The PDK used here is ASAP7 with modified .lib files: the timing, capacitance and power values were changed, while the .lef, .gds and wire RC files are unchanged. All results below are for the modified .lib, and differ from what the original PDK gives.

==> src/rtl/syn_fifo_fwft.sv <==
// rtl/syn_fifo_fwft.sv - single-clock FIFO with optional first-word-fall-through read
// Registered flags/count; FWFT mode adds a one-word prefetch stage counted in O_count.
module syn_fifo_fwft #(
  parameter string MEM_STYLE = "block",
  parameter int    ASIZE     = 4,
  parameter int    DSIZE     = 8,
  parameter int    FWFT      = 0,
  parameter int    AFULL_TH  = (1 << ASIZE) - 2,
  parameter int    AEMPTY_TH = 1
) (
  input  logic             I_clk,
  input  logic             I_rst,
  input  logic             I_winc,
  input  logic [DSIZE-1:0] I_wdata,
  output logic             O_wfull,
  output logic             O_afull,
  output logic             O_overflow,
  input  logic             I_rinc,
  output logic [DSIZE-1:0] O_rdata,
  output logic             O_rempty,
  output logic             O_aempty,
  output logic             O_underflow,
  output logic [ASIZE:0]   O_count
);

  localparam int             DEPTH      = 1 << ASIZE;
  localparam logic [ASIZE:0] LP_DEPTH   = (ASIZE+1)'(DEPTH);
  localparam logic [ASIZE:0] LP_AFULL   = (ASIZE+1)'(AFULL_TH);
  localparam logic [ASIZE:0] LP_AEMPTY  = (ASIZE+1)'(AEMPTY_TH);
  localparam logic [ASIZE:0] LP_ONE     = (ASIZE+1)'(1);

  logic [ASIZE:0]   r_wptr;
  logic [ASIZE:0]   r_rptr;
  logic [ASIZE:0]   r_count;
  logic             r_wfull;
  logic             r_afull;
  logic             r_aempty;
  logic             r_rempty;
  logic             r_overflow;
  logic             r_underflow;
  logic [DSIZE-1:0] r_rdata;

  logic             w_wacc;
  logic             w_racc;
  logic [ASIZE:0]   w_count_next;
  logic [DSIZE-1:0] w_ram_rdata;

  assign w_wacc       = I_winc & ~r_wfull;
  assign w_racc       = I_rinc & ~r_rempty;
  assign w_count_next = r_count + (ASIZE+1)'(w_wacc) - (ASIZE+1)'(w_racc);

  generate
    if (MEM_STYLE == "distributed") begin : g_dist_ram
      (* ram_style = "distributed" *) logic [DSIZE-1:0] r_mem [DEPTH];
      always_ff @(posedge I_clk) begin
        if (w_wacc) r_mem[r_wptr[ASIZE-1:0]] <= I_wdata;
      end
      assign w_ram_rdata = r_mem[r_rptr[ASIZE-1:0]];
    end else begin : g_block_ram
      (* ram_style = "block" *) logic [DSIZE-1:0] r_mem [DEPTH];
      always_ff @(posedge I_clk) begin
        if (w_wacc) r_mem[r_wptr[ASIZE-1:0]] <= I_wdata;
      end
      assign w_ram_rdata = r_mem[r_rptr[ASIZE-1:0]];
    end
  endgenerate

  always_ff @(posedge I_clk or posedge I_rst) begin
    if (I_rst) begin
      r_wptr      <= '0;
      r_count     <= '0;
      r_wfull     <= 1'b0;
      r_afull     <= 1'b0;
      r_aempty    <= 1'b1;
      r_overflow  <= 1'b0;
      r_underflow <= 1'b0;
    end else begin
      if (w_wacc) r_wptr <= r_wptr + LP_ONE;
      r_count     <= w_count_next;
      r_wfull     <= (w_count_next == LP_DEPTH);
      r_afull     <= (w_count_next >= LP_AFULL);
      r_aempty    <= (w_count_next <= LP_AEMPTY);
      r_overflow  <= I_winc & r_wfull;
      r_underflow <= I_rinc & r_rempty;
    end
  end

  generate
    if (FWFT != 0) begin : g_fwft
      // Refill the output stage whenever it is free or being popped and RAM holds data.
      logic w_fetch;
      assign w_fetch = (r_wptr != r_rptr) & (r_rempty | w_racc);
      always_ff @(posedge I_clk or posedge I_rst) begin
        if (I_rst) begin
          r_rptr   <= '0;
          r_rdata  <= '0;
          r_rempty <= 1'b1;
        end else if (w_fetch) begin
          r_rdata  <= w_ram_rdata;
          r_rptr   <= r_rptr + LP_ONE;
          r_rempty <= 1'b0;
        end else if (w_racc) begin
          r_rempty <= 1'b1;
        end
      end
    end else begin : g_std
      always_ff @(posedge I_clk or posedge I_rst) begin
        if (I_rst) begin
          r_rptr   <= '0;
          r_rdata  <= '0;
          r_rempty <= 1'b1;
        end else begin
          if (w_racc) begin
            r_rdata <= w_ram_rdata;
            r_rptr  <= r_rptr + LP_ONE;
          end
          r_rempty <= (w_count_next == '0);
        end
      end
    end
  endgenerate

  assign O_wfull     = r_wfull;
  assign O_afull     = r_afull;
  assign O_overflow  = r_overflow;
  assign O_rdata     = r_rdata;
  assign O_rempty    = r_rempty;
  assign O_aempty    = r_aempty;
  assign O_underflow = r_underflow;
  assign O_count     = r_count;

endmodule

==> config.mk <==
export PLATFORM = asap7
export DESIGN_NAME = syn_fifo_fwft
export DESIGN_NICKNAME = d
export VERILOG_FILES = /design/src/rtl/syn_fifo_fwft.sv
export SDC_FILE = /design/constraint.sdc
export NUM_CORES = 1
export LEC_CHECK = 0
export ABC_AREA = 1
export BUFFER_PORTS_ARGS = -buffer_cell BUFx2_ASAP7_75t_R
export CAP_MARGIN = 40
export CORE_ASPECT_RATIO = 0.5
export CORE_MARGIN = 2.5
export CORE_UTILIZATION = 55
export CORNER = TC
export DETAILED_ROUTE_END_ITERATION = 6
export PLACE_DENSITY = 0.77
export SYNTH_ARGS = -nofsm -noshare
export SYNTH_HDL_FRONTEND = slang
export SYNTH_SLANG_ARGS = --single-unit
export TC_NLDM_LIB_FILES = /design/modified/asap7sc7p5t_AO_RVT_TT_nldm_211120.lib /design/modified/asap7sc7p5t_INVBUF_RVT_TT_nldm_220122.lib /design/modified/asap7sc7p5t_OA_RVT_TT_nldm_211120.lib /design/modified/asap7sc7p5t_SIMPLE_RVT_TT_nldm_211120.lib /design/modified/asap7sc7p5t_SEQ_RVT_TT_nldm_220123.lib
export TNS_END_PERCENT = 20
==> constraint.sdc <==
# times in ps, capacitances in fF
create_clock -name I_clk -period 1442 [get_ports I_clk]
set_input_delay 0 -clock I_clk [delete_from_list [all_inputs] [get_ports I_clk]]
set_output_delay 0 -clock I_clk [all_outputs]
set_load 2 [all_outputs]
==> asap7_excerpts/config.mk <==
# Some lines of asap7/config.mk
# A value set with ?= is a default, which the design's own settings replace.
export DONT_USE_CELLS          = *x1p*_ASAP7* *xp*_ASAP7*
export DONT_USE_CELLS          += SDF* ICG*
export PLACE_DENSITY ?= 0.60
export MIN_ROUTING_LAYER       ?= M2
export MIN_CLK_ROUTING_LAYER   ?= M4
export MAX_ROUTING_LAYER       ?= M7
==> asap7_excerpts/tech.lef <==
# Some lines of asap7/lef/asap7_tech_1x_201209.lef
LAYER M2
  TYPE ROUTING ;
  DIRECTION HORIZONTAL ;
  WIDTH 0.018 ;
  PITCH 0.045 0.036 ;
END M2
LAYER M3
  TYPE ROUTING ;
  DIRECTION VERTICAL ;
  PITCH 0.036 ;
  WIDTH 0.018 ;
END M3
LAYER M4
  TYPE ROUTING ;
  DIRECTION HORIZONTAL ;
  PITCH 0.048 ;
  WIDTH 0.024 ;
END M4
LAYER M5
  TYPE ROUTING ;
  DIRECTION VERTICAL ;
  PITCH 0.048 ;
  WIDTH 0.024 ;
END M5
LAYER M6
  TYPE ROUTING ;
  DIRECTION HORIZONTAL ;
  PITCH 0.064 ;
  WIDTH 0.032 ;
END M6
LAYER M7
  TYPE ROUTING ;
  DIRECTION VERTICAL ;
  PITCH 0.064 ;
  WIDTH 0.032 ;
  TYPE ROUTING ;
  DIRECTION VERTICAL ;
END M7
# Some lines of asap7/lef/asap7sc7p5t_28_R_1x_220121a.lef
SITE asap7sc7p5t
  CLASS CORE ;
  SIZE 0.054 BY 0.270 ;
END asap7sc7p5t
==> asap7_excerpts/setRC.tcl <==
# Some lines of asap7/setRC.tcl
# Resistance in kohm and capacitance in fF, per um of wire. Final timing uses extracted values instead.
set_layer_rc -layer M2 -resistance 4.62311E-02 -capacitance 1.84542E-01
set_layer_rc -layer M3 -resistance 3.63251E-02 -capacitance 1.53955E-01
set_layer_rc -layer M4 -resistance 2.03083E-02 -capacitance 1.89434E-01
set_layer_rc -layer M5 -resistance 1.93005E-02 -capacitance 1.71593E-01
set_layer_rc -layer M6 -resistance 1.18619E-02 -capacitance 1.76146E-01
set_layer_rc -layer M7 -resistance 1.25311E-02 -capacitance 1.47030E-01
set_wire_rc -signal -resistance 3.23151E-02 -capacitance 1.73323E-01
set_wire_rc -clock -resistance 5.13971E-02 -capacitance 1.44549E-01
==> asap7_excerpts/modified/cells.lib <==
/* modified .lib (not the original values) */
/* Excerpt of the modified library that the flow read. Cells: for some kinds of gate, the type with
   the most total area after synthesis (run 1). It also covers part of the worst setup path after
   synthesis (run 1). Some of that path's arcs have their delay table, with only the index points
   near the path's slews and loads. Where several tables fit an arc's edges, the slowest sets its
   delay; tables that set no delay on this path are left out. Further tables are examples, with
   their first few index points only. Units and nominal conditions, the same in each file, are given
   once. Everything else is left out. */
/* /design/modified/asap7sc7p5t_AO_RVT_TT_nldm_211120.lib (modified) */
library (asap7sc7p5t_AO_RVT_TT_nldm_211120) {
  delay_model : table_lookup;
  capacitive_load_unit (1,ff);
  leakage_power_unit : "1pW";
  time_unit : "1ps";
  voltage_unit : "1V";
  input_threshold_pct_fall : 50;
  input_threshold_pct_rise : 50;
  nom_voltage : 0.7;
  output_threshold_pct_fall : 50;
  output_threshold_pct_rise : 50;
  slew_lower_threshold_pct_fall : 10;
  slew_lower_threshold_pct_rise : 10;
  slew_upper_threshold_pct_fall : 90;
  slew_upper_threshold_pct_rise : 90;
  lu_table_template (delay_template_7x7_x1) {
    variable_1 : input_net_transition;
    variable_2 : total_output_net_capacitance;
  }
  power_lut_template (power_template_7x7_x1) {
    variable_1 : input_transition_time;
    variable_2 : total_output_net_capacitance;
  }
  cell (AO21x2_ASAP7_75t_R) {
    area : 0.10206;
    leakage_power () {
      value : 96.899;
    }
    pin (Y) {
      direction : output;
      function : "(A1 * A2) + (B)";
      timing () {
        related_pin : "A1";
        timing_sense : positive_unate;
        timing_type : combinational;
        cell_rise (delay_template_7x7_x1) {
          index_1 ("5, 10");
          index_2 ("1.44, 2.88, 5.76");
          values ( \
            "37.5258, 44.2964, 56.0515", \
            "39.6457, 46.4045, 58.1609" \
          );
        }
      }
      internal_power () {
        related_pin : "B";
        when : "(!A1 * !A2)";
        rise_power (power_template_7x7_x1) {
          index_1 ("5, 10");
          index_2 ("1.44, 2.88");
          values ( \
            "0.141957, 0.149024", \
            "0.13893, 0.145666" \
          );
        }
      }
    }
    pin (A1) {
      direction : input;
      capacitance : 0.645353;
      rise_capacitance : 0.645353;
      fall_capacitance : 0.636569;
    }
    pin (A2) {
      direction : input;
      capacitance : 0.663288;
      rise_capacitance : 0.663288;
      fall_capacitance : 0.662822;
    }
    pin (B) {
      direction : input;
      capacitance : 0.664037;
      rise_capacitance : 0.655639;
      fall_capacitance : 0.664037;
    }
  }
}
/* /design/modified/asap7sc7p5t_INVBUF_RVT_TT_nldm_220122.lib (modified) */
library (asap7sc7p5t_INVBUF_RVT_TT_nldm_211120) {
  lu_table_template (delay_template_7x7_x1) {
    variable_1 : input_net_transition;
    variable_2 : total_output_net_capacitance;
  }
  cell (BUFx12f_ASAP7_75t_R) {
    area : 0.26244;
    leakage_power () {
      value : 417.458;
    }
    pin (Y) {
      direction : output;
      function : "A";
      timing () {
        related_pin : "A";
        timing_sense : positive_unate;
        timing_type : combinational;
        cell_rise (delay_template_7x7_x1) {
          index_1 ("5, 10, 20");
          index_2 ("5.76, 11.52");
          values ( \
            "23.8423, 27.9071", \
            "26.6288, 30.6888", \
            "31.7046, 35.7451" \
          );
        }
      }
    }
    pin (A) {
      direction : input;
      capacitance : 2.31945;
      rise_capacitance : 2.31945;
      fall_capacitance : 2.318;
    }
  }
  cell (INVx1_ASAP7_75t_R) {
    area : 0.04374;
    leakage_power () {
      value : 39.3923;
    }
    pin (Y) {
      direction : output;
      function : "!A";
      timing () {
        related_pin : "A";
        timing_sense : negative_unate;
        timing_type : combinational;
        cell_rise (delay_template_7x7_x1) {
          index_1 ("20, 40");
          index_2 ("0.72, 1.44, 2.88");
          values ( \
            "20.0562, 26.4147, 36.6148", \
            "27.1435, 35.8086, 48.8485" \
          );
        }
      }
    }
    pin (A) {
      direction : input;
      capacitance : 0.657124;
      rise_capacitance : 0.657124;
      fall_capacitance : 0.656826;
    }
  }
}
/* /design/modified/asap7sc7p5t_OA_RVT_TT_nldm_211120.lib (modified) */
library (asap7sc7p5t_OA_RVT_TT_nldm_211120) {
  lu_table_template (delay_template_7x7_x1) {
    variable_1 : input_net_transition;
    variable_2 : total_output_net_capacitance;
  }
  cell (OA21x2_ASAP7_75t_R) {
    area : 0.10206;
    leakage_power () {
      value : 104.915;
    }
    pin (Y) {
      direction : output;
      function : "(A1 * B) + (A2 * B)";
      timing () {
        related_pin : "A1";
        timing_sense : positive_unate;
        timing_type : combinational;
        cell_rise (delay_template_7x7_x1) {
          index_1 ("5, 10, 20");
          index_2 ("1.44, 2.88, 5.76");
          values ( \
            "40.387, 47.4484, 59.7045", \
            "43.2991, 50.3556, 62.5966", \
            "49.6374, 56.5868, 68.8493" \
          );
        }
      }
    }
    pin (A1) {
      direction : input;
      capacitance : 0.660074;
      rise_capacitance : 0.651103;
      fall_capacitance : 0.660074;
    }
    pin (A2) {
      direction : input;
      capacitance : 0.69602;
      rise_capacitance : 0.69487;
      fall_capacitance : 0.69602;
    }
    pin (B) {
      direction : input;
      capacitance : 0.681458;
      rise_capacitance : 0.681458;
      fall_capacitance : 0.672482;
    }
  }
}
/* /design/modified/asap7sc7p5t_SIMPLE_RVT_TT_nldm_211120.lib (modified) */
library (asap7sc7p5t_SIMPLE_RVT_TT_nldm_211120) {
  lu_table_template (delay_template_7x7_x1) {
    variable_1 : input_net_transition;
    variable_2 : total_output_net_capacitance;
  }
  power_lut_template (power_template_7x7_x1) {
    variable_1 : input_transition_time;
    variable_2 : total_output_net_capacitance;
  }
  cell (AND2x2_ASAP7_75t_R) {
    area : 0.08748;
    leakage_power () {
      value : 74.893;
    }
    pin (Y) {
      direction : output;
      function : "(A * B)";
    }
    pin (A) {
      direction : input;
      capacitance : 0.647657;
      rise_capacitance : 0.647657;
      fall_capacitance : 0.629938;
    }
    pin (B) {
      direction : input;
      capacitance : 0.705271;
      rise_capacitance : 0.704874;
      fall_capacitance : 0.705271;
    }
  }
  cell (AND3x1_ASAP7_75t_R) {
    area : 0.08748;
    pin (Y) {
      direction : output;
      function : "(A * B * C)";
      timing () {
        related_pin : "C";
        timing_sense : positive_unate;
        timing_type : combinational;
        cell_rise (delay_template_7x7_x1) {
          index_1 ("20, 40, 80");
          index_2 ("0.72, 1.44");
          values ( \
            "30.2015, 34.5312", \
            "33.5677, 38.0037", \
            "38.7234, 43.2523" \
          );
        }
      }
    }
    pin (A) {
      direction : input;
      capacitance : 0.790272;
      rise_capacitance : 0.789397;
      fall_capacitance : 0.790272;
    }
    pin (B) {
      direction : input;
      capacitance : 0.74104;
      rise_capacitance : 0.74104;
      fall_capacitance : 0.725075;
    }
    pin (C) {
      direction : input;
      capacitance : 0.740069;
      rise_capacitance : 0.740069;
      fall_capacitance : 0.722631;
    }
  }
  cell (FAx1_ASAP7_75t_R) {
    area : 0.20412;
    leakage_power () {
      value : 99.7288;
    }
    pin (CON) {
      direction : output;
      function : "(!A * !B) + (!A * !CI) + (!B * !CI)";
      timing () {
        related_pin : "CI";
        timing_sense : negative_unate;
        timing_type : combinational;
        when : "(!A * B)";
        cell_rise (delay_template_7x7_x1) {
          index_1 ("5, 10, 20");
          index_2 ("1.44, 2.88");
          values ( \
            "34.8331, 51.1653", \
            "37.005, 53.3506", \
            "41.4454, 57.7687" \
          );
        }
      }
    }
    pin (SN) {
      direction : output;
      function : "(A * B * !CI) + (A * !B * CI) + (!A * B * CI) + (!A * !B * !CI)";
    }
    pin (A) {
      direction : input;
      capacitance : 2.33851;
      rise_capacitance : 2.33381;
      fall_capacitance : 2.33851;
    }
    pin (B) {
      direction : input;
      capacitance : 2.55579;
      rise_capacitance : 2.5547;
      fall_capacitance : 2.55579;
    }
    pin (CI) {
      direction : input;
      capacitance : 1.91291;
      rise_capacitance : 1.91014;
      fall_capacitance : 1.91291;
    }
  }
  cell (NAND2x2_ASAP7_75t_R) {
    area : 0.1458;
    leakage_power () {
      value : 89.4108;
    }
    pin (Y) {
      direction : output;
      function : "(!A) + (!B)";
      timing () {
        related_pin : "A";
        timing_sense : negative_unate;
        timing_type : combinational;
        cell_rise (delay_template_7x7_x1) {
          index_1 ("80, 160, 320");
          index_2 ("2.88, 5.76, 11.52");
          values ( \
            "58.6114, 74.1002, 98.5562", \
            "81.0005, 102.066, 136.096", \
            "113.487, 142.498, 188.271" \
          );
        }
      }
    }
    pin (A) {
      direction : input;
      capacitance : 2.84463;
      rise_capacitance : 2.84463;
      fall_capacitance : 2.73436;
    }
    pin (B) {
      direction : input;
      capacitance : 3.01849;
      rise_capacitance : 3.01645;
      fall_capacitance : 3.01849;
    }
  }
  cell (NOR2x1_ASAP7_75t_R) {
    area : 0.08748;
    leakage_power () {
      value : 65.6502;
    }
    pin (Y) {
      direction : output;
      function : "(!A * !B)";
      timing () {
        related_pin : "A";
        timing_sense : negative_unate;
        timing_type : combinational;
        cell_rise (delay_template_7x7_x1) {
          index_1 ("5, 10");
          index_2 ("0.72, 1.44");
          values ( \
            "10.1608, 13.2324", \
            "11.8069, 14.9027" \
          );
        }
      }
      internal_power () {
        related_pin : "B";
        rise_power (power_template_7x7_x1) {
          index_1 ("5, 10, 20");
          index_2 ("0.72, 1.44, 2.88");
          values ( \
            "0.31019, 0.316269, 0.320638", \
            "0.300356, 0.30971, 0.312305", \
            "0.293604, 0.298588, 0.304126" \
          );
        }
      }
    }
    pin (A) {
      direction : input;
      capacitance : 1.15156;
      rise_capacitance : 1.1083;
      fall_capacitance : 1.15156;
    }
    pin (B) {
      direction : input;
      capacitance : 1.16976;
      rise_capacitance : 1.16976;
      fall_capacitance : 1.16692;
    }
  }
  cell (OR3x1_ASAP7_75t_R) {
    area : 0.08748;
    leakage_power () {
      value : 45.4418;
    }
    pin (Y) {
      direction : output;
      function : "(A) + (B) + (C)";
      timing () {
        related_pin : "B";
        timing_sense : positive_unate;
        timing_type : combinational;
        cell_fall (delay_template_7x7_x1) {
          index_1 ("5, 10, 20, 40");
          index_2 ("0.72, 1.44");
          values ( \
            "37.5794, 42.51", \
            "39.1417, 44.054", \
            "42.4236, 47.3379", \
            "48.5616, 53.5358" \
          );
        }
      }
    }
    pin (A) {
      direction : input;
      capacitance : 0.869518;
      rise_capacitance : 0.869518;
      fall_capacitance : 0.866436;
    }
    pin (B) {
      direction : input;
      capacitance : 0.813001;
      rise_capacitance : 0.796362;
      fall_capacitance : 0.813001;
    }
    pin (C) {
      direction : input;
      capacitance : 0.813422;
      rise_capacitance : 0.79523;
      fall_capacitance : 0.813422;
    }
  }
  cell (TIEHIx1_ASAP7_75t_R) {
    area : 0.04374;
    leakage_power () {
      value : 0.657625;
    }
    pin (H) {
      direction : output;
      function : "1";
    }
  }
  cell (XOR2x2_ASAP7_75t_R) {
    area : 0.16038;
    leakage_power () {
      value : 129.219;
    }
    pin (Y) {
      direction : output;
      function : "(A * !B) + (!A * B)";
      timing () {
        related_pin : "A";
        timing_sense : positive_unate;
        timing_type : combinational;
        when : "!B";
        cell_fall (delay_template_7x7_x1) {
          index_1 ("10, 20, 40");
          index_2 ("2.88, 5.76");
          values ( \
            "34.9302, 41.5495", \
            "38.5007, 45.1214", \
            "45.8125, 52.4505" \
          );
        }
      }
    }
    pin (A) {
      direction : input;
      capacitance : 1.17867;
      rise_capacitance : 1.07411;
      fall_capacitance : 1.17867;
    }
    pin (B) {
      direction : input;
      capacitance : 1.2442;
      rise_capacitance : 1.2442;
      fall_capacitance : 1.23435;
    }
  }
}
/* /design/modified/asap7sc7p5t_SEQ_RVT_TT_nldm_220123.lib (modified) */
library (asap7sc7p5t_SEQ_RVT_TT_nldm_220123) {
  lu_table_template (delay_template_7x7) {
    variable_1 : input_net_transition;
    variable_2 : total_output_net_capacitance;
  }
  power_lut_template (passive_power_template_7x1) {
    variable_1 : input_transition_time;
  }
  cell (DFFASRHQNx1_ASAP7_75t_R) {
    area : 0.37908;
    pin (QN) {
      direction : output;
      function : "IQN";
      timing () {
        related_pin : "CLK";
        timing_sense : non_unate;
        timing_type : rising_edge;
        cell_fall (delay_template_7x7) {
          index_1 ("5, 10");
          index_2 ("2.88, 5.76");
          values ( \
            "128.383, 154.033", \
            "131.686, 157.335" \
          );
        }
      }
    }
    pin (CLK) {
      direction : input;
      capacitance : 0.675833;
      rise_capacitance : 0.675833;
      fall_capacitance : 0.6732;
    }
    pin (D) {
      direction : input;
      capacitance : 0.820051;
      rise_capacitance : 0.820051;
      fall_capacitance : 0.815782;
    }
    pin (RESETN) {
      direction : input;
      capacitance : 1.08009;
      rise_capacitance : 1.08009;
      fall_capacitance : 1.07649;
    }
    pin (SETN) {
      direction : input;
      capacitance : 1.576;
      rise_capacitance : 1.57277;
      fall_capacitance : 1.576;
    }
    ff (IQN,IQNN) {
      clear : "!SETN";
      clocked_on : "CLK";
      next_state : "!D";
      preset : "!RESETN";
    }
  }
  cell (DFFHQNx1_ASAP7_75t_R) {
    area : 0.2916;
    leakage_power () {
      value : 209.061;
    }
    pin (QN) {
      direction : output;
      function : "IQN";
    }
    pin (CLK) {
      direction : input;
      capacitance : 0.693115;
      rise_capacitance : 0.692722;
      fall_capacitance : 0.693115;
      internal_power () {
        when : "(!D * !QN)";
        fall_power (passive_power_template_7x1) {
          index_1 ("5, 10, 20");
          values ( \
            "0.763203, 0.758639, 0.750793" \
          );
        }
      }
    }
    pin (D) {
      direction : input;
      capacitance : 0.81588;
      rise_capacitance : 0.81588;
      fall_capacitance : 0.811331;
    }
    ff (IQN,IQNN) {
      clocked_on : "CLK";
      next_state : "!D";
    }
  }
}
(results with the modified .lib)
# Cells and area after synthesis (run 1), for the excerpt's cell types
# synth_cells_by_type
cell	count	area_um2
DFFHQNx1	128	37.325
NOR2x1	241	21.083
DFFASRHQNx1	27	10.235
AO21x2	80	8.165
AND2x2	84	7.348
BUFx12f	21	5.511
INVx1	67	2.931
AND3x1	24	2.100
XOR2x2	10	1.604
OA21x2	3	0.306
FAx1	1	0.204
NAND2x2	1	0.146
OR3x1	1	0.087
TIEHIx1	1	0.044
types not in the excerpt (14)	215	27.367
total	904	124.455

# Worst setup path after synthesis (run 1), arc by arc
# OpenSTA, ideal clock, no wires.
# synth_path_start
path_type	register -> register
launch_clk_at_ps	0.0
# synth_arcs
cell	arc	edges	input_transition_ps	fanout	output_load_fF	cell_delay_ps	t_out_ps
DFFASRHQNx1	CLK->QN	rise->fall	0.0	3	4.12	136.1	136.1
NAND2x2	A->Y	fall->rise	87.9	7	9.02	91.2	227.3
XNOR2x2	B->Y	rise->fall	105.8	2	1.88	57.6	284.9
AND2x2	B->Y	fall->fall	16.5	1	1.91	28.0	312.9
FAx1	CI->CON	fall->rise	15.8	2	2.35	49.9	362.8
XOR2x2	B->Y	rise->fall	107.5	2	1.99	45.9	408.7
OR3x1	B->Y	fall->fall	18.7	1	1.18	45.1	453.8
XOR2x2	A->Y	fall->fall	21.1	4	3.35	40.0	493.8
INVx1	A->Y	fall->rise	21.4	2	1.39	26.6	520.4
AND3x1	C->Y	rise->rise	30.8	1	0.82	32.6	553.0
# synth_capture
arrival_ps	553.0
t_required_ps	1393.9
path_slack_ps	840.9

(results with the modified .lib)
==> results.toml, run 1 <==
[clock_tree]
clk_pin_slew_ps = 33
cts_tree = "built"
cts_root_buf = "BUFx4"
cts_buffers = 17
clock_latency_ps = 146
cts_sinks = 155
post_cts_resized = 0
cts_max_level = 4
clk_path_buf_depth = 2

[route]
remaining_drc_errors = 0
drtAntennaViolNets = 0
route.vias.total = 7263
wl_per_cell_um = 2.14
routed_via_density = 7.00
first_pass_iters = 2
totalWireLength_um = 2220
drt-initial-drc-count = 152

[yosys]
synth.avg_cell_area_um2 = 0.138
yosysWarnings = 1
ys_seq_area_share_pct = 38.2
syn_inst = 904
synth_seq_cells = 155
synth_most_common_cell = "NOR2x1"
synth_common_cells = "NOR2x1, DFFHQNx1, NOR3x1"
ys_types = 28
yosysTopAreaCellShare_pct = 30.0
synthTopCellsByArea = "DFFHQNx1, NOR2x1, NOR3x1"
ys.flop_type = "DFFHQNx1"
synth_area_leader_cell = "DFFHQNx1"
synth_area_um2 = 124
ys_async_sr_fraction_pct = 17.4

[min_path]
min_path_type = "input port to async pin"

[power]
peakVddDrop_mv = 2.20
leakage_nw = 67.8
p_total_mw = 1.03
power_density_mw_per_mm2 = 8020

[grt]
grtUsagem4_pct = 2.26
grt_usage_pct = 6.66
use_m3_pct = 12.8
overflow = 0
grt-busiest-layer = "M2"
m2_usage_pct = 15.8
grt_pass1_vias = 6669
grt_max_degree = 54
grt_pass1_wl_um = 3520

[setup_path]
start_kind = "flop"
end_kind = "flop"
rrSetupSlack_ps = 771
r2r_start = "r_rptr[0]"
rr_worst_depth = 10
r2r_end = "O_rdata[6]"
required_ps = 1552
critPathArrivalTime_ps = 780
cp_max_fo = 41
startpoint = "r_rptr[0]"
path_class = "flop to flop"

[cells_and_area]
drive_gt1_share_pct = 30.8
fin_util_pct = 58.9
fin_nets = 962
num_antenna_cells = 0
area_delta_synth_final_pct = 3.10

[placed_design]
gp_congestion = 0.557
post-dp-hpwl_um = 1450
portBuffers = 30
pre_cts_slack_ps = 778

[sta]
min_period_ps = 671
fin_setup_tns_ps = 0
slew_viol_final = 0
timing.final.ws_setup_ps = 771
setup_viol = 0
worstMarginPinSlew_ps = 261
fmax_mhz = 1490
slew_headroom_pct = 18.3
final-hold-violation-count = 0
final.setup_skew_ps = 9.43
period_share_pct = 46.5
rsz0062_at_grt = "false"
whs_ps = 9.84

[floorplan]
die_y_um = 15.6
ios = 31
die_w_um = 26.3
dieArea_um2 = 411
core_um2 = 218
row_count = 38
initial_core_util_pct = 57.2

[flow_run]
max-cap-violations = 0

[run_status]
outcome = "completed"
## cell type report
class                           count  area [um2]
Clock buffer                       22        4.23
Inverter                           72        3.38
Sequential cell                   155        47.6
Fill cell                        1060        89.4
Multi-Input combinational cell    608        63.9
Timing Repair Buffer               68        5.10
Tie cell                           27        1.18
Clock inverter                      9       0.773
Tap cell                           76        2.22
## worst max-delay path, stage by stage, from the launching register on
cell	delay (ps)
DFFASRHQNx1	153
BUFx3	109
BUFx6f	102
NOR2x1	74
AND2x2	48
NOR2x1	12
INVx1	34
NOR3x1	23
NOR3x1	22
NOR3x1	23
NOR2x1	20
## repair_timing
item | 4_1_cts | 5_1_grt
setup buffers | 0 | 0
endpoints found under the hold margin | 178 | 0
hold buffers | 32 | 0
## routing by layer
| layer | vias to the layer above | wire, um |
|---|---|---|
| M7 | - | 0 |
| M6 | 0 | 0 |
| M5 | 0 | 45 |
| M4 | 44 | 219 |
| M3 | 338 | 1050 |
| M2 | 3971 | 908 |
| M1 | 2910 | - |
## metrics by stage
| step | cells | area (um2) |
|---|---|---|
| 6_report | 1037 | 128 |
| 5_1_grt | 1037 | 128 |
| 4_1_cts | 1037 | 128 |
| 3_5_place_dp | 974 | 121 |
| 3_3_place_gp | 974 | 121 |
| 2_1_floorplan | 930 | 126 |
## cells in the final DEF, fill, tap and decap left out, drive strengths merged, types with 10 or more instances in the layout
| cell type | n |
|---|---|
| INV | 81 |
| AND3 | 34 |
| DFFHQN | 128 |
| XOR2 | 10 |
| AND2 | 86 |
| BUF | 90 |
| DFFASRHQN | 27 |
| TIEHI | 27 |
| AO21 | 128 |
| NOR3 | 97 |
| NOR2 | 241 |
## worst max-delay path by stage
stage,slack [ps],endpoint
finish,771,O_rdata[6]
global route,747,O_rdata[6]
CTS,774,O_rdata[6]
detailed placement,778,O_rdata[5]
global placement,783,O_rdata[5]
floorplan,841,O_rempty
## registers in the layout, indices dropped and copies added, names as in the netlist
| signal | count |
|---|---|
| O_overflow | 1 |
| O_aempty | 1 |
| O_rempty | 1 |
| r_rptr | 4 |
| g_block_ram.r_mem | 128 |
| O_underflow | 1 |
| O_rdata | 8 |
| O_afull | 1 |
| r_wptr | 4 |
| O_wfull | 1 |
| O_count | 5 |
## where the power goes
part           switching (mW)  total (mW)  internal [mW]
Combinational           0.257       0.480          0.223
Clock                  0.0632       0.161         0.0978
Sequential             0.0601       0.388          0.328
## kinds of logic after synthesis
| kind of cell | after synthesis | synth area share [%] |
|---|---|---|
| simple gates | 460 | 39.1 |
| flops | 155 | 38.2 |
| buf+inv | 140 | 10.4 |
| compound gates | 136 | 10.6 |
| xor+xnor | 11 | 1.42 |
| fa+ha+maj | 1 | 0.164 |
| other cells | 1 | 0.0351 |
(Power assumes the default switching activity.)
==> run 2: changes to the inputs <==
ABC_AREA = 0   (was 1)
clock period = 650 ps   (was 1442 ps; I/O delays follow)
(results with the modified .lib)
==> run 2 against run 1 <==
Compared with the run above: critical path depth is the same; setup slack lost 740 ps; count of clock-buffer cells in the layout shrank 5; synthesized area shrank 17%; sequential power grew 110%; sequential share of layout area grew 4.9 points; clock skew grew 1.4 ps; cell count shrank 14%; non-clock buffer count grew 13; total power grew 88%; highest routed layer unchanged.
==> results.toml, run 2 <==
[run_status]
outcome = "completed"

[grt]
grt_pass1_vias = 6084
grt_pass1_wl_um = 3150
grt_max_degree = 67
grt_usage_pct = 6.89
overflow = 0

[route]
wl_per_cell_um = 2.26
route.vias.total = 6804
remaining_drc_errors = 0
drt-initial-drc-count = 84
drtAntennaViolNets = 0
totalWireLength_um = 2020
routed_via_density = 7.61
first_pass_iters = 4

[yosys]
yosysTopAreaCellShare_pct = 36.3
synth_common_cells = "AO21x1, DFFHQNx1, NOR2x1"
ys_types = 30
ys_async_sr_fraction_pct = 17.4
synth_most_common_cell = "AO21x1"
synth_area_um2 = 103
ys_seq_area_share_pct = 46.2
synth_seq_cells = 155
synth.avg_cell_area_um2 = 0.137
synthTopCellsByArea = "DFFHQNx1, AO21x1, DFFASRHQNx1"
syn_inst = 749
ys.flop_type = "DFFHQNx1"
yosysWarnings = 1
synth_area_leader_cell = "DFFHQNx1"

[floorplan]
core_um2 = 182
initial_core_util_pct = 56.5
row_count = 35
die_y_um = 14.7
die_w_um = 24.3
ios = 31
dieArea_um2 = 357

[setup_path]
cpPeakStageDelay_ps = 151
required_ps = 758
cp_slowest_cell = "DFFASRHQNx1"
end_kind = "flop"
cp.buffers_inverters = 1
cp_max_fo = 4
path_class = "flop to flop"
crit_top_cell = "NOR2x1"
worstPathCellList = "NAND2x2, NOR2x1, NOR2x1, NOR2x1, FAx1, AND4x1, AO21x1, XNOR2x2, INVx1, AND5x1"
cpLargestDelayFamily = "simple AND/OR/NAND/NOR gates"
start_kind = "flop"
critPathArrivalTime_ps = 727

[sta]
rsz0062_at_grt = "false"
slew_headroom_pct = 21.3
fmax_mhz = 1610
period_share_pct = 95.3
min_period_ps = 620
final.setup_skew_ps = 10.9
worstMarginPinSlew_ps = 252
slew_viol_final = 0
final-hold-violation-count = 0
fin_setup_tns_ps = 0
setup_viol = 0

[cells_and_area]
area.sequential_um2 = 47.6
multi_input_area_um2 = 47.9
nFillCells = 892
layout_commonest_cell = "AO21x1"
num_antenna_cells = 0
fin_util_pct = 62.1
area_delta_synth_final_pct = 10.0
final_cell_mix = "AO21x1, DFFHQNx1, NOR2x1"
drive_gt1_share_pct = 34.0
largest_reg_flops = 128
fin_cells = 894
fin_nets = 824

[clock_tree]
cts_buffers = 17
post_cts_resized = 0
cts_tree = "built"
clock_latency_ps = 147
clk_pin_slew_ps = 35
cts_setup_buffers = 0
cts.hold.buffers_added = 32
cts_max_level = 4
cts_sinks = 155
clk_path_buf_depth = 2
cts_root_buf = "BUFx4"

[min_path]
min_path_type = "input port to flop"

[power]
leakage_nw = 62.2
peakVddDrop_mv = 5.49
power_density_mw_per_mm2 = 17100

[placed_design]
dp.cells = 830
post-dp-hpwl_um = 1300
portBuffers = 30
gp_congestion = 0.553

[flow_run]
max-cap-violations = 0
## run 2: changes by cell type in the layout (fill, tap and decap cells not counted), sizes merged, moves of 16 or more
cell / before / now
NOR3: 97 / 0
NAND2: 1 / 66
AND3: 34 / 9
OA21: 3 / 65
NOR2: 241 / 75
INV: 81 / 41
AO221: 0 / 16
## run 2: metrics by stage
stage / setup WS [ps] / power (mW) / hold WS, ps / instance area (um2)
after global routing: 4.65 / 1.99 / 3.75 / 113
after CTS: 29.3 / 1.94 / 2.52 / 113
after detailed placement: 35.9 / 1.58 / 41.4 / 104
final: 30.2 / 1.94 / 3.84 / 113
after global placement: 49.0 / 1.58 / 41.1 / 104
after floorplan: 1.95 / 1.51 / 0.689 / 104
## run 2: final timing paths
| kind | slack (ps) | start | end | depth (start not counted) |
|---|---|---|---|---|
| worst max-delay path | 30 | O_wfull | O_rempty | 10 |
| min in group asynchronous | 7 | I_rst | O_aempty | 8 |
| worst min-delay path | 4 | I_wdata[6] | g_block_ram.r_mem[0][6] | 4 |
| worst max register to register | 30 | O_wfull | O_rempty | 10 |
| max in group asynchronous | 476 | I_rst | O_rdata[0] | 9 |
| worst min register to register | 139 | g_block_ram.r_mem[14][5] | g_block_ram.r_mem[14][5] | 2 |
## run 2: cell type report
| class | instances | share of cell area [%] |
|---|---|---|
| Timing Repair Buffer | 81 | 5.61 |
| Sequential cell | 155 | 42.0 |
| Tie cell | 27 | 1.04 |
| Clock buffer | 17 | 2.97 |
| Inverter | 33 | 1.33 |
| Multi-Input combinational cell | 496 | 42.3 |
| Tap cell | 70 | 1.80 |
| Clock inverter | 15 | 2.91 |
## run 2: where the power goes
part / internal, mW / switching, mW / total, mW
clock: 0.195 / 0.168 / 0.363
combinational: 0.392 / 0.357 / 0.749
sequential: 0.702 / 0.124 / 0.826
## run 2: logic make-up (layout without fill, tap and decap cells)
logic type	count (synthesis)	after routing	share of synthesized area, %
buffers and inverters	97	146	7.20
DFF	155	155	46.2
AOI/OAI and AO/OA	245	245	24.0
other	1	27	0.0425
adders and majority gates	1	1	0.198
xor gates and xnor gates	11	11	1.71
and+or+nand+nor	239	239	20.6
## run 2: worst reg2reg max path, stage by stage (launching register included)
cell,delay (ps)
DFFASRHQNx1,151
NAND2x2,59
NOR2x1,26
NOR2x1,26
NOR2x1,23
FAx1,77
AND4x1,50
AO21x1,39
XNOR2x2,50
INVx1,28
AND5x1,53
## run 2: layer usage
layer	wire length [um]	vias up	global-route usage, %
M1	-	2608	-
M5	39	0	1.52
M6	0	0	0
M4	254	45	2.09
M7	0	-	0
M3	915	415	13.1
M2	807	3736	16.8
